`src/rtl/axi4_lite_reg_bank.sv`:
```
// AXI4-Lite subordinate mapping reads/writes onto NUM_REGS registers exported on regs_out.
// Define AXI4_LITE_REG_BANK_ID_EN to make register 0 a read-only ID_VALUE register.
module axi4_lite_reg_bank #(
    parameter int unsigned ADDR_WIDTH = 32,
    parameter int unsigned DATA_WIDTH = 32,
    parameter int unsigned NUM_REGS   = 8,
    parameter logic [31:0] ID_VALUE   = 32'h0000_B15C
) (
    input  logic                           aclk,
    input  logic                           aresetn,
    input  logic                           arvalid,
    output logic                           arready,
    input  logic [ADDR_WIDTH-1:0]          araddr,
    output logic                           rvalid,
    input  logic                           rready,
    output logic [DATA_WIDTH-1:0]          rdata,
    input  logic                           awvalid,
    output logic                           awready,
    input  logic [ADDR_WIDTH-1:0]          awaddr,
    input  logic                           wvalid,
    output logic                           wready,
    input  logic [DATA_WIDTH-1:0]          wdata,
    output logic                           bvalid,
    input  logic                           bready,
    output logic [2:0]                     bresp,
    output logic [NUM_REGS*DATA_WIDTH-1:0] regs_out
);

    localparam int unsigned OFFS_W = $clog2(DATA_WIDTH / 8);
    localparam int unsigned IDX_W  = $clog2(NUM_REGS);
    localparam int unsigned HI_LSB = OFFS_W + IDX_W;
    localparam logic [2:0]  RESP_OKAY   = 3'b000;
    localparam logic [2:0]  RESP_SLVERR = 3'b010;

    typedef enum logic {R_IDLE, R_DATA} r_state_t;
    typedef enum logic {W_IDLE, W_RESP} w_state_t;

    r_state_t              r_state_q, r_state_d;
    w_state_t              w_state_q, w_state_d;
    logic                  arready_q, arready_d;
    logic                  rvalid_q, rvalid_d;
    logic [DATA_WIDTH-1:0] rdata_q, rdata_d;
    logic                  awready_q, awready_d;
    logic                  wready_q, wready_d;
    logic                  bvalid_q, bvalid_d;
    logic [2:0]            bresp_q, bresp_d;
    logic                  aw_held_q, aw_held_d;
    logic                  w_held_q, w_held_d;
    logic [ADDR_WIDTH-1:0] awaddr_q, awaddr_d;
    logic [DATA_WIDTH-1:0] wdata_q, wdata_d;
    logic [DATA_WIDTH-1:0] regs_q [NUM_REGS];
    logic [DATA_WIDTH-1:0] regs_d [NUM_REGS];

    function automatic logic in_range(input logic [ADDR_WIDTH-1:0] a);
        return (a >> HI_LSB) == '0;
    endfunction

    function automatic logic [IDX_W-1:0] word_idx(input logic [ADDR_WIDTH-1:0] a);
        return a[OFFS_W +: IDX_W];
    endfunction

    function automatic logic writable(input logic [ADDR_WIDTH-1:0] a);
`ifdef AXI4_LITE_REG_BANK_ID_EN
        return in_range(a) && (word_idx(a) != '0);
`else
        return in_range(a);
`endif
    endfunction

    function automatic logic [DATA_WIDTH-1:0] slot_value(input logic [IDX_W-1:0] i,
                                                         input logic [DATA_WIDTH-1:0] v);
`ifdef AXI4_LITE_REG_BANK_ID_EN
        return (i == '0) ? DATA_WIDTH'(ID_VALUE) : v;
`else
        return (i == '0) ? v : v;
`endif
    endfunction

    always_comb begin
        r_state_d = r_state_q;
        rdata_d   = rdata_q;
        w_state_d = w_state_q;
        aw_held_d = aw_held_q;
        w_held_d  = w_held_q;
        awaddr_d  = awaddr_q;
        wdata_d   = wdata_q;
        bresp_d   = bresp_q;
        regs_d    = regs_q;

        // Reads sample regs_q, so a read captured on a commit edge sees the old value.
        case (r_state_q)
            R_IDLE: if (arvalid && arready_q) begin
                rdata_d   = in_range(araddr)
                          ? slot_value(word_idx(araddr), regs_q[word_idx(araddr)]) : '0;
                r_state_d = R_DATA;
            end
            R_DATA: if (rready) r_state_d = R_IDLE;
            default: r_state_d = R_IDLE;
        endcase

        case (w_state_q)
            W_IDLE: begin
                if (aw_held_q && w_held_q) begin
                    if (writable(awaddr_q)) begin
                        regs_d[word_idx(awaddr_q)] = wdata_q;
                        bresp_d = RESP_OKAY;
                    end else begin
                        bresp_d = RESP_SLVERR;
                    end
                    w_state_d = W_RESP;
                end else begin
                    if (awvalid && awready_q) begin
                        aw_held_d = 1'b1;
                        awaddr_d  = awaddr;
                    end
                    if (wvalid && wready_q) begin
                        w_held_d = 1'b1;
                        wdata_d  = wdata;
                    end
                end
            end
            W_RESP: if (bready) begin
                aw_held_d = 1'b0;
                w_held_d  = 1'b0;
                w_state_d = W_IDLE;
            end
            default: w_state_d = W_IDLE;
        endcase

        arready_d = (r_state_d == R_IDLE);
        rvalid_d  = (r_state_d == R_DATA);
        awready_d = (w_state_d == W_IDLE) && !aw_held_d;
        wready_d  = (w_state_d == W_IDLE) && !w_held_d;
        bvalid_d  = (w_state_d == W_RESP);
    end

    always_ff @(posedge aclk) begin
        if (!aresetn) begin
            r_state_q <= R_IDLE;
            w_state_q <= W_IDLE;
            arready_q <= 1'b0;
            rvalid_q  <= 1'b0;
            rdata_q   <= '0;
            awready_q <= 1'b0;
            wready_q  <= 1'b0;
            bvalid_q  <= 1'b0;
            bresp_q   <= '0;
            aw_held_q <= 1'b0;
            w_held_q  <= 1'b0;
            awaddr_q  <= '0;
            wdata_q   <= '0;
            regs_q    <= '{default: '0};
        end else begin
            r_state_q <= r_state_d;
            w_state_q <= w_state_d;
            arready_q <= arready_d;
            rvalid_q  <= rvalid_d;
            rdata_q   <= rdata_d;
            awready_q <= awready_d;
            wready_q  <= wready_d;
            bvalid_q  <= bvalid_d;
            bresp_q   <= bresp_d;
            aw_held_q <= aw_held_d;
            w_held_q  <= w_held_d;
            awaddr_q  <= awaddr_d;
            wdata_q   <= wdata_d;
            regs_q    <= regs_d;
        end
    end

    always_comb begin
        regs_out = '0;
        for (int unsigned i = 0; i < NUM_REGS; i++) begin
            regs_out[i*DATA_WIDTH +: DATA_WIDTH] = slot_value(IDX_W'(i), regs_q[i]);
        end
    end

    assign arready = arready_q;
    assign rvalid  = rvalid_q;
    assign rdata   = rdata_q;
    assign awready = awready_q;
    assign wready  = wready_q;
    assign bvalid  = bvalid_q;
    assign bresp   = bresp_q;

endmodule

```
`config.mk`:
```
export PLATFORM = ihp-sg13g2
export DESIGN_NAME = axi4_lite_reg_bank
export DESIGN_NICKNAME = d
export VERILOG_FILES = /design/src/rtl/axi4_lite_reg_bank.sv
export SDC_FILE = /design/constraint.sdc
export NUM_CORES = 1
export LEC_CHECK = 0
export BUFFER_PORTS_ARGS = -buffer_cell sg13g2_buf_2
export CORE_MARGIN = 35
export CORE_UTILIZATION = 50
export DETAILED_ROUTE_END_ITERATION = 10
export MAX_ROUTING_LAYER = Metal4
export PLACE_DENSITY = 0.78
export SYNTH_ARGS = -nofsm -noshare
export SYNTH_HDL_FRONTEND = slang
export SYNTH_SLANG_ARGS = --single-unit
```
`constraint.sdc`:
```
create_clock -name aclk -period 1.9 [get_ports aclk]
set_clock_uncertainty 0.1 [all_clocks]
set_input_delay 0.38 -clock aclk [delete_from_list [all_inputs] [get_ports aclk]]
set_output_delay 0.38 -clock aclk [all_outputs]
set_load 0.02 [all_outputs]
```
==> impl_results.md, run 1 <==
- WL Metal3: 38,800 um
- Well Taps: 0
- Post-route clock period utilization: 93.6%
- DR WL/cell: 37.7 um
- Cells after synthesis: 1,431
- Pwr dens: 421 mW/mm2
- Clk sinks: 358
- Synth top area cells: dfrbpq_1 53%, mux2_1 19%, and2_1 9.7%
- P_sw: 2.69 mW
- Port bufs: 392
- Switching Share: 15.4%
- Vias per cell: 5.69
- Hold Buf Count CTS: 0
- Diodes inserted: 0
- CTS tree: done
- Worst EP arrival: 1.89 ns
- Post_cts resized: 0
- Worst vdd ir: 0.0124 V
- Inserted Clock Buffers: 54
- Setup Buffers After CTS: 0
- Final Setup Violations: 0
- P&R area growth vs syn: 25.0%
- Slew Limit Fails: 0
- Max-fanout violation count: 0
- Count leader, synth: dfrbpq_1
- Antenna viol nets, final: 0
- Max-Cap Viols: 0
- Clock slew at reported path FFs: 0.03 ns
- Kind of end point of the critical path: register
- GR Util All Layers: 13.9%
- Residual DRC: 0
- Vias in the first global route: 13,700
- Seq/Total Area, Yosys: 53.0%
- Power share of the clock group: 35.7%
- Max transition margin: 82.3%
- RSZ-0062 raised after global routing: no
- DIE HEIGHT: 327 um
- Ratio of cells with drive above 1 in the final layout: 23.7%
- # nets final: 2,372
- Clk buf depth: 3
- LEAKAGE: 1790 nW
- Wirelength, routed: 85,500 um
- # rows: 67
- GPL Wtd Cong: 0.770
- Root Driver: buf_8
- GR Overflow Total: 0
- Mapped Area: 0.0331 mm2
- Post-DP HPWL: 69,600 um
- Yosys top cell area share: 53.0%
- Setup crit start kind: register
- Leading area contributor after synthesis: dfrbpq_1
- Metal4 wire len: 2440 um
- Required time of the critical path: 2.01 ns
- Die Area: 0.107 mm2
- Area of the core: 0.0652 mm2
- Synth top cells by count: 358 x dfrbpq_1, 353 x and2_1, 350 x mux2_1
- Internal power: 14.7 mW
- Cell variety after synth: 30
- Worst-Skew Late Latency: 0.34 ns
- Smallest hold slack: 0.166 ns
- Status: finished clean
- DIE WIDTH: 327 um
- Fmax: 562 MHz
- Antenna violations before repair: 0
- Comb pwr share: 4.9%
- Syn avg cell area: 23.1 um2
- Initial Utilization: 50.8%
- First-pass GRT wire length: 120,000 um
- YS warnings: 1
- Largest net degree at the start of global routing: 9
- Post-place setup slack: -0.131 ns
- Total number of vias: 12,900
- Worst hold path type: input port to register
- WS Path Type: register to register
- Final worst path period need: 1.78 ns
- Synth Register Bits: 358
- Final hold violation count: 0
- Drt pass-1 iters: 5
- Metal2 WL: 44,300 um
- Least-Margin Pin Slew: 0.444 ns
- Main synth FF type: dfrbpq_1
- Number of I/O pins: 399
- Clock H-tree levels: 3
- Top sig layer: Metal4
- Setup ws final: 0.121 ns
- CP max FO: 8
- Seq pwr share: 59.4%
- Initial DRC count: 660
[worst paths after layout]
check,start,to,slack (ns),cells after the start
worst min register to register,rdata[3],rdata[3],0.20,2
worst min-delay path,rready,rvalid,0.17,3
worst max-delay path,bvalid,regs_out[231],0.12,7
worst max register to register,bvalid,regs_out[231],0.12,7
[critical path: stages, from the launching register on]
cell and delay, ns:
dfrbpq_1 0.23, nand3b_1 0.19, nor4_2 0.19, buf_1 0.21, nand4_1 0.19, buf_1 0.16
buf_2 0.20, mux2_1 0.17
[through the flow]
stage | instance area (um2) | utilization (%) | power, mW | std cells | TNS [ns]
6_report | 41400 | 63.5 | 17.4 | 2271 | 0
5_1_grt | 41400 | 63.5 | 17.8 | 2271 | 0
4_1_cts | 41400 | 63.5 | 17.4 | 2269 | 0
3_5_place_dp | 39000 | 59.8 | 11.3 | 2211 | -0.748
3_3_place_gp | 39000 | 59.8 | 11.3 | 2210 | 0
2_1_floorplan | 35700 | - | 11.0 | 1789 | 0
[layout make-up]
class	count	area (um2)
repair buffers	578	5460
fillers	3100	23800
clock buffers	57	2390
inverters	5	27.2
clock inverters	1	7.26
tie cells	360	2610
multi-input cells	912	13400
flip-flops and latches	358	17500
[state kept, by name, indices dropped and copies added (netlist names)]
| name | count |
|---|---|
| rvalid | 1 |
| regs_out | 256 |
| w_held_q | 1 |
| awaddr_q | 30 |
| awready | 1 |
| arready | 1 |
| bresp | 1 |
| wdata_q | 32 |
| rdata | 32 |
| wready | 1 |
| aw_held_q | 1 |
| bvalid | 1 |
[cell usage in the layout, fill, tap and decap left out, types with 3 or more instances in the layout]
cell      instances
nor2_1            3
nor4_1            9
buf_8            25
tiehi           358
mux2_1          350
a21oi_1          35
or4_1             4
nand3_1          34
buf_2           439
inv_1             5
dfrbpq_1        358
and2_1          353
buf_16           49
buf_4            24
nand4_1           8
nand2_1          34
mux4_1           64
buf_1            98
[logic make-up after synthesis]
group	count (synthesis)	share of synthesized area, %
buf+inv	159	6.69
other cells	2	0.0438
compound gates	42	1.20
flops	358	53.0
mux	414	26.5
simple gates	456	12.6
[power groups by stage]
stage	clock (mW)	sequential, mW	combinational (mW)
after CTS	6.25	10.4	0.830
after global routing	6.49	10.4	0.911
after detailed placement	0	10.4	0.825
final	6.23	10.4	0.847
after global placement	0	10.4	0.810
after floorplan	0	10.4	0.588
[layer usage]
layer / vias to the layer above / global-route usage, %
Metal2: 6047 / 24.2
Metal4: 0 / 0.344
Metal5: - / -
Metal1: 6613 / -
Metal3: 266 / 16.4
No activity file was read; power rests on OpenSTA's default activity.
==> run 2: changes to the inputs <==
==> constraint.sdc (replaced) <==
create_clock -name aclk -period 1.9 [get_ports aclk]
set_clock_uncertainty 0.1 [all_clocks]
set_input_delay 0.19 -clock aclk [delete_from_list [all_inputs] [get_ports aclk]]
set_output_delay 0.19 -clock aclk [all_outputs]
set_load 0.02 [all_outputs]
==> impl_results.md, run 2 (same netlist as run 1, synthesis figures left out) <==
- Status: finished clean
- Wirelength, routed: 84,400 um
- Required time of the critical path: 2.00 ns
- Least-Margin Pin Slew: 0.331 ns
- Commonest non-fill, non-tap cell in the layout: buf_2
- Metal4 wire len: 1830 um
- Post-DP HPWL: 67,700 um
- Metal2 WL: 44,000 um
- Clk buf depth: 3
- Kind of end point of the critical path: register
- Final Instance Area: 0.0416 mm2
- Worst-Skew Late Latency: 0.33 ns
- Worst hold path type: input port to register
- Number of I/O pins: 399
- Final worst path period need: 1.76 ns
- Port bufs: 392
- Area of the core: 0.0652 mm2
- Cell Chain, Critical Path: nand3b_1 > nor4_2 > buf_1 > nand4_1 > buf_1 > buf_1 > buf_4 > mux2_1
- Ratio of cells with drive above 1 in the final layout: 22.5%
- Clock H-tree levels: 3
- Worst hold stages: 3
- Setup crit start kind: register
- Reg2reg end: regs_out[117]
- # rows: 67
- Vias in the first global route: 13,700
- DR WL/cell: 36.7 um
- CTS tree: done
- Multi-input gate area: 0.0134 mm2
- LEAKAGE: 1780 nW
- Most frequent cells in the layout: 430 x buf_2, 358 x dfrbpq_1, 358 x tiehi, 353 x and2_1, 350 x mux2_1
- Final Setup Violations: 0
- R2r startpoint: bvalid
- Antenna viol nets, final: 0
- CP max stage cell: dfrbpq_1
- Clock slew at reported path FFs: 0.03 ns
- Vias per cell: 5.66
- DIE HEIGHT: 327 um
- Pwr dens: 419 mW/mm2
- GR Overflow Total: 0
- Post-place setup slack: 0.108 ns
- Antenna violations before repair: 0
- Well Taps: 0
- WS Path Type: register to register
- RSZ-0062 raised after global routing: no
- Clk sinks: 358
- Inserted Clock Buffers: 54
- Max-fanout violation count: 0
- CP max FO: 8
- P&R area growth vs syn: 25.6%
- Fin cells: 2,298
- Drt pass-1 iters: 4
- DIE WIDTH: 327 um
- Final setup TNS: 0 ns
- GPL Wtd Cong: 0.768
- Diodes inserted: 0
- Setup ws final: 0.136 ns
- Worst EP arrival: 1.87 ns
- Smallest hold slack: 0.0336 ns
- Initial DRC count: 681
- Flop2flop setup slack: 0.14 ns
- Filler instances: 3,045
- Worst Reg-to-Reg Cells: 8
- First-pass GRT wire length: 118,000 um
- WHS Endpoint: wdata_q[9]
- Post-layout util: 63.8%
- Worst vdd ir: 0.00930 V
- Largest net degree at the start of global routing: 9
- Total number of vias: 13,000
- Max transition margin: 86.8%
- Max reg flops: 256
- Placed insts: 2,213
- Max-Cap Viols: 0
- Slew Limit Fails: 0
- CP peak stage delay: 0.23 ns
- Power consumption: 17.4 mW
- Post_cts resized: 0
- Root Driver: buf_8
- Dpl cell area: 0.0388 mm2
- # nets final: 2,399
- GR Util All Layers: 13.6%
- WL Metal3: 38,500 um
- Post-route clock period utilization: 92.8%
- CP dominant cell by count: buf_1
- Min-Delay Startpoint: wdata[9]
- Final hold violation count: 0
- Die Area: 0.107 mm2
- Residual DRC: 0
- Register Area: 0.0175 mm2
- Initial Utilization: 50.8%
- Fmax: 567 MHz
[run 2: changes by cell type in the layout (fill, tap and decap cells not counted)]
| cell | delta |
|---|---|
| dlygate4sd3_1 | +25 |
| buf_1 | +24 |
| buf_2 | -9 |
| buf_8 | -8 |
| buf_4 | -4 |
| buf_16 | -1 |
[run 2: repair_timing]
item,CTS,global route
endpoints found under the setup margin,0,6
hold buffers,19,6
hold endpoints to repair,21,6
setup buffers,0,2
[run 2: layout make-up]
type	instances	share of cell area (%)
Sequential cell	358	42.2
Multi-Input combinational cell	912	32.1
Timing Repair Buffer	605	13.6
Tie cell	360	6.28
Clock buffer	57	5.74
Inverter	5	0.0654
Clock inverter	1	0.0174
[run 2: critical path, delay by kind of cell, from the launching register on]
| kind | cells | cell delay [ns] |
|---|---|---|
| muxes | 1 | 0.15 |
| DFF | 1 | 0.23 |
| buffers and inverters | 4 | 0.57 |
| and+or+nand+nor | 3 | 0.60 |
[run 2: power breakdown]
part | switching [mW] | internal, mW
Sequential | 0.0338 | 10.3
Clock | 2.21 | 4.00
Combinational | 0.424 | 0.440
[run 2: routing by layer]
metal	up-vias	GRT usage [%]	share of wire (%)
Metal2	6101	23.7	52
Metal3	234	16.2	46
Metal4	0	0.250	2.2
Metal5	-	-	0
Metal1	6679	-	-
[run 2: how the worst max path moves through the flow]
| stage | to | from | depth (start not counted) |
|---|---|---|---|
| floorplan | regs_out[10] | bvalid | 8 |
| finish | regs_out[117] | bvalid | 8 |
| detailed placement | regs_out[112] | bvalid | 7 |
| CTS | regs_out[111] | awaddr_q[28] | 7 |
| global placement | regs_out[134] | bvalid | 7 |
| global route | regs_out[111] | bvalid | 7 |
==> run 3: changes to the inputs <==
--- a/config.mk
+++ b/config.mk
@@ -8,9 +8,11 @@
 export BUFFER_PORTS_ARGS = -buffer_cell sg13g2_buf_2
 export CORE_MARGIN = 35
 export CORE_UTILIZATION = 50
+export CTS_CLUSTER_DIAMETER = 100
 export DETAILED_ROUTE_END_ITERATION = 10
 export MAX_ROUTING_LAYER = Metal4
 export PLACE_DENSITY = 0.78
+export REMOVE_ABC_BUFFERS = 1
 export SYNTH_ARGS = -nofsm -noshare
 export SYNTH_HDL_FRONTEND = slang
 export SYNTH_SLANG_ARGS = --single-unit
==> impl_results.md, run 3 (same netlist as run 1, synthesis figures left out) <==
- Setup crit start kind: register
- Flop2flop setup slack: 0.12 ns
- Final Setup Violations: 0
- Post-layout util: 64.0%
- Worst vdd ir: 0.00701 V
- CP peak stage delay: 0.35 ns
- WHS Endpoint: wdata_q[6]
- Slew Limit Fails: 0
- Final hold violation count: 0
- Worst EP arrival: 1.88 ns
- Antenna viol nets, final: 0
- Port bufs: 392
- Min-Delay Startpoint: wdata[6]
- LEAKAGE: 1790 nW
- Max transition margin: 85.5%
- Initial Utilization: 50.8%
- Inserted Clock Buffers: 54
- Clock H-tree levels: 3
- Max-fanout violation count: 0
- Cell Chain, Critical Path: nor4_1 > and4_1 > nand4_1 > buf_4 > buf_2 > mux2_1
- First-pass GRT wire length: 120,000 um
- Reg2reg end: regs_out[11]
- Pwr dens: 417 mW/mm2
- Commonest non-fill, non-tap cell in the layout: buf_2
- DIE HEIGHT: 327 um
- DIE WIDTH: 327 um
- Setup Buffers After CTS: 0
- Worst Reg-to-Reg Cells: 6
- Kind of end point of the critical path: register
- GPL Wtd Cong: 0.759
- Hold Buf Count CTS: 22
- Post_cts resized: 0
- CP max FO: 8
- # rows: 67
- RSZ-0062 raised after global routing: no
- Post-place setup slack: 0.143 ns
- Final setup TNS: 0 ns
- Antenna violations before repair: 0
- Least-Margin Pin Slew: 0.365 ns
- Power consumption: 17.4 mW
- # nets final: 2,401
- Die Area: 0.107 mm2
- DR WL/cell: 36.9 um
- Setup ws final: 0.124 ns
- Diodes inserted: 0
- Root Driver: buf_8
- Post-route clock period utilization: 93.5%
- Final worst path period need: 1.78 ns
- Vias per cell: 5.65
- Worst hold path type: input port to register
- Worst hold stages: 3
- Clk sinks: 358
- Required time of the critical path: 2.00 ns
- Post-DP HPWL: 68,600 um
- Clock slew at reported path FFs: 0.03 ns
- Crit path max-delay family: simple AND/OR/NAND/NOR gates
- CTS tree: done
- Number of I/O pins: 399
- Wirelength, routed: 84,900 um
- Max-Cap Viols: 0
- WS Path Type: register to register
- P&R area growth vs syn: 25.9%
- Largest net degree at the start of global routing: 9
- Ratio of cells with drive above 1 in the final layout: 22.5%
- Initial DRC count: 667
- Residual DRC: 0
- CP max stage cell: and4_1
- GR Util All Layers: 13.7%
- R2r startpoint: awaddr_q[18]
- Most frequent cells in the layout: 426 x buf_2, 358 x dfrbpq_1, 358 x tiehi, 353 x and2_1, 350 x mux2_1
- Area of the core: 0.0652 mm2
- Drt pass-1 iters: 4
- Worst-Skew Late Latency: 0.33 ns
- Total number of vias: 13,000
- WP buf/inv: 2
- Vias in the first global route: 13,700
- Fmax: 563 MHz
- Well Taps: 0
- Max reg flops: 256
- GR Overflow Total: 0
- Clk buf depth: 3
- Status: finished clean
[run 3: cell types whose count changed in the layout (fill, tap and decap cells not counted), sizes merged]
cell,previous run,this run
buf,637,632
dlygate4sd3,25,32
[run 3: final cells by class]
cell class	count	area, um2
clock inverters	1	7.26
multi-input cells	912	13400
inverters	5	27.2
repair buffers	607	5780
fillers	2995	23500
tie cells	360	2610
flip-flops and latches	358	17500
clock buffers	57	2390
[run 3: worst max path at each step]
| stage | from | end | slack (ns) | depth (start not counted) |
|---|---|---|---|---|
| 3_3_place_gp | bvalid | regs_out[8] | 0.18 | 7 |
| 2_1_floorplan | rvalid | rdata[0] | -1.05 | 4 |
| 4_1_cts | awaddr_q[18] | regs_out[10] | 0.14 | 6 |
| 5_1_grt | awaddr_q[18] | regs_out[70] | 0.02 | 6 |
| 6_report | awaddr_q[18] | regs_out[11] | 0.12 | 6 |
| 3_5_place_dp | awaddr_q[18] | regs_out[17] | 0.14 | 6 |
[run 3: stage by stage]
step	hold slack (ns)	cell area, um2	cells
floorplan	0.177	33500	1635
CTS	0.00106	41500	2290
finish	0.0297	41700	2300
detailed placement	0.190	38800	2210
global placement	0.184	38800	2210
global route	0.000285	41700	2300
[run 3: worst register-to-register path: cells and delay by family (launching register included)]
family / cells / stage delay [ns]
buffers and inverters: 2 / 0.34
flip-flops: 1 / 0.19
AND/OR/NAND/NOR: 3 / 0.85
multiplexers: 1 / 0.17
[run 3: metal layers]
layer   part of all wire, %  wire length [um]  GRT usage [%]  vias up
Metal1                    -                 -              -     6672
Metal2                   51             43500           23.5     6085
Metal3                   47             39500           16.8      238
Metal4                  2.2              1880          0.156        0
Metal5                    0                 0              -        -
[run 3: where the power goes]
| group | switching [mW] | total [mW] | internal (mW) |
|---|---|---|---|
| Clock | 2.19 | 6.19 | 4.00 |
| Combinational | 0.424 | 0.865 | 0.441 |
| Sequential | 0.0339 | 10.4 | 10.3 |
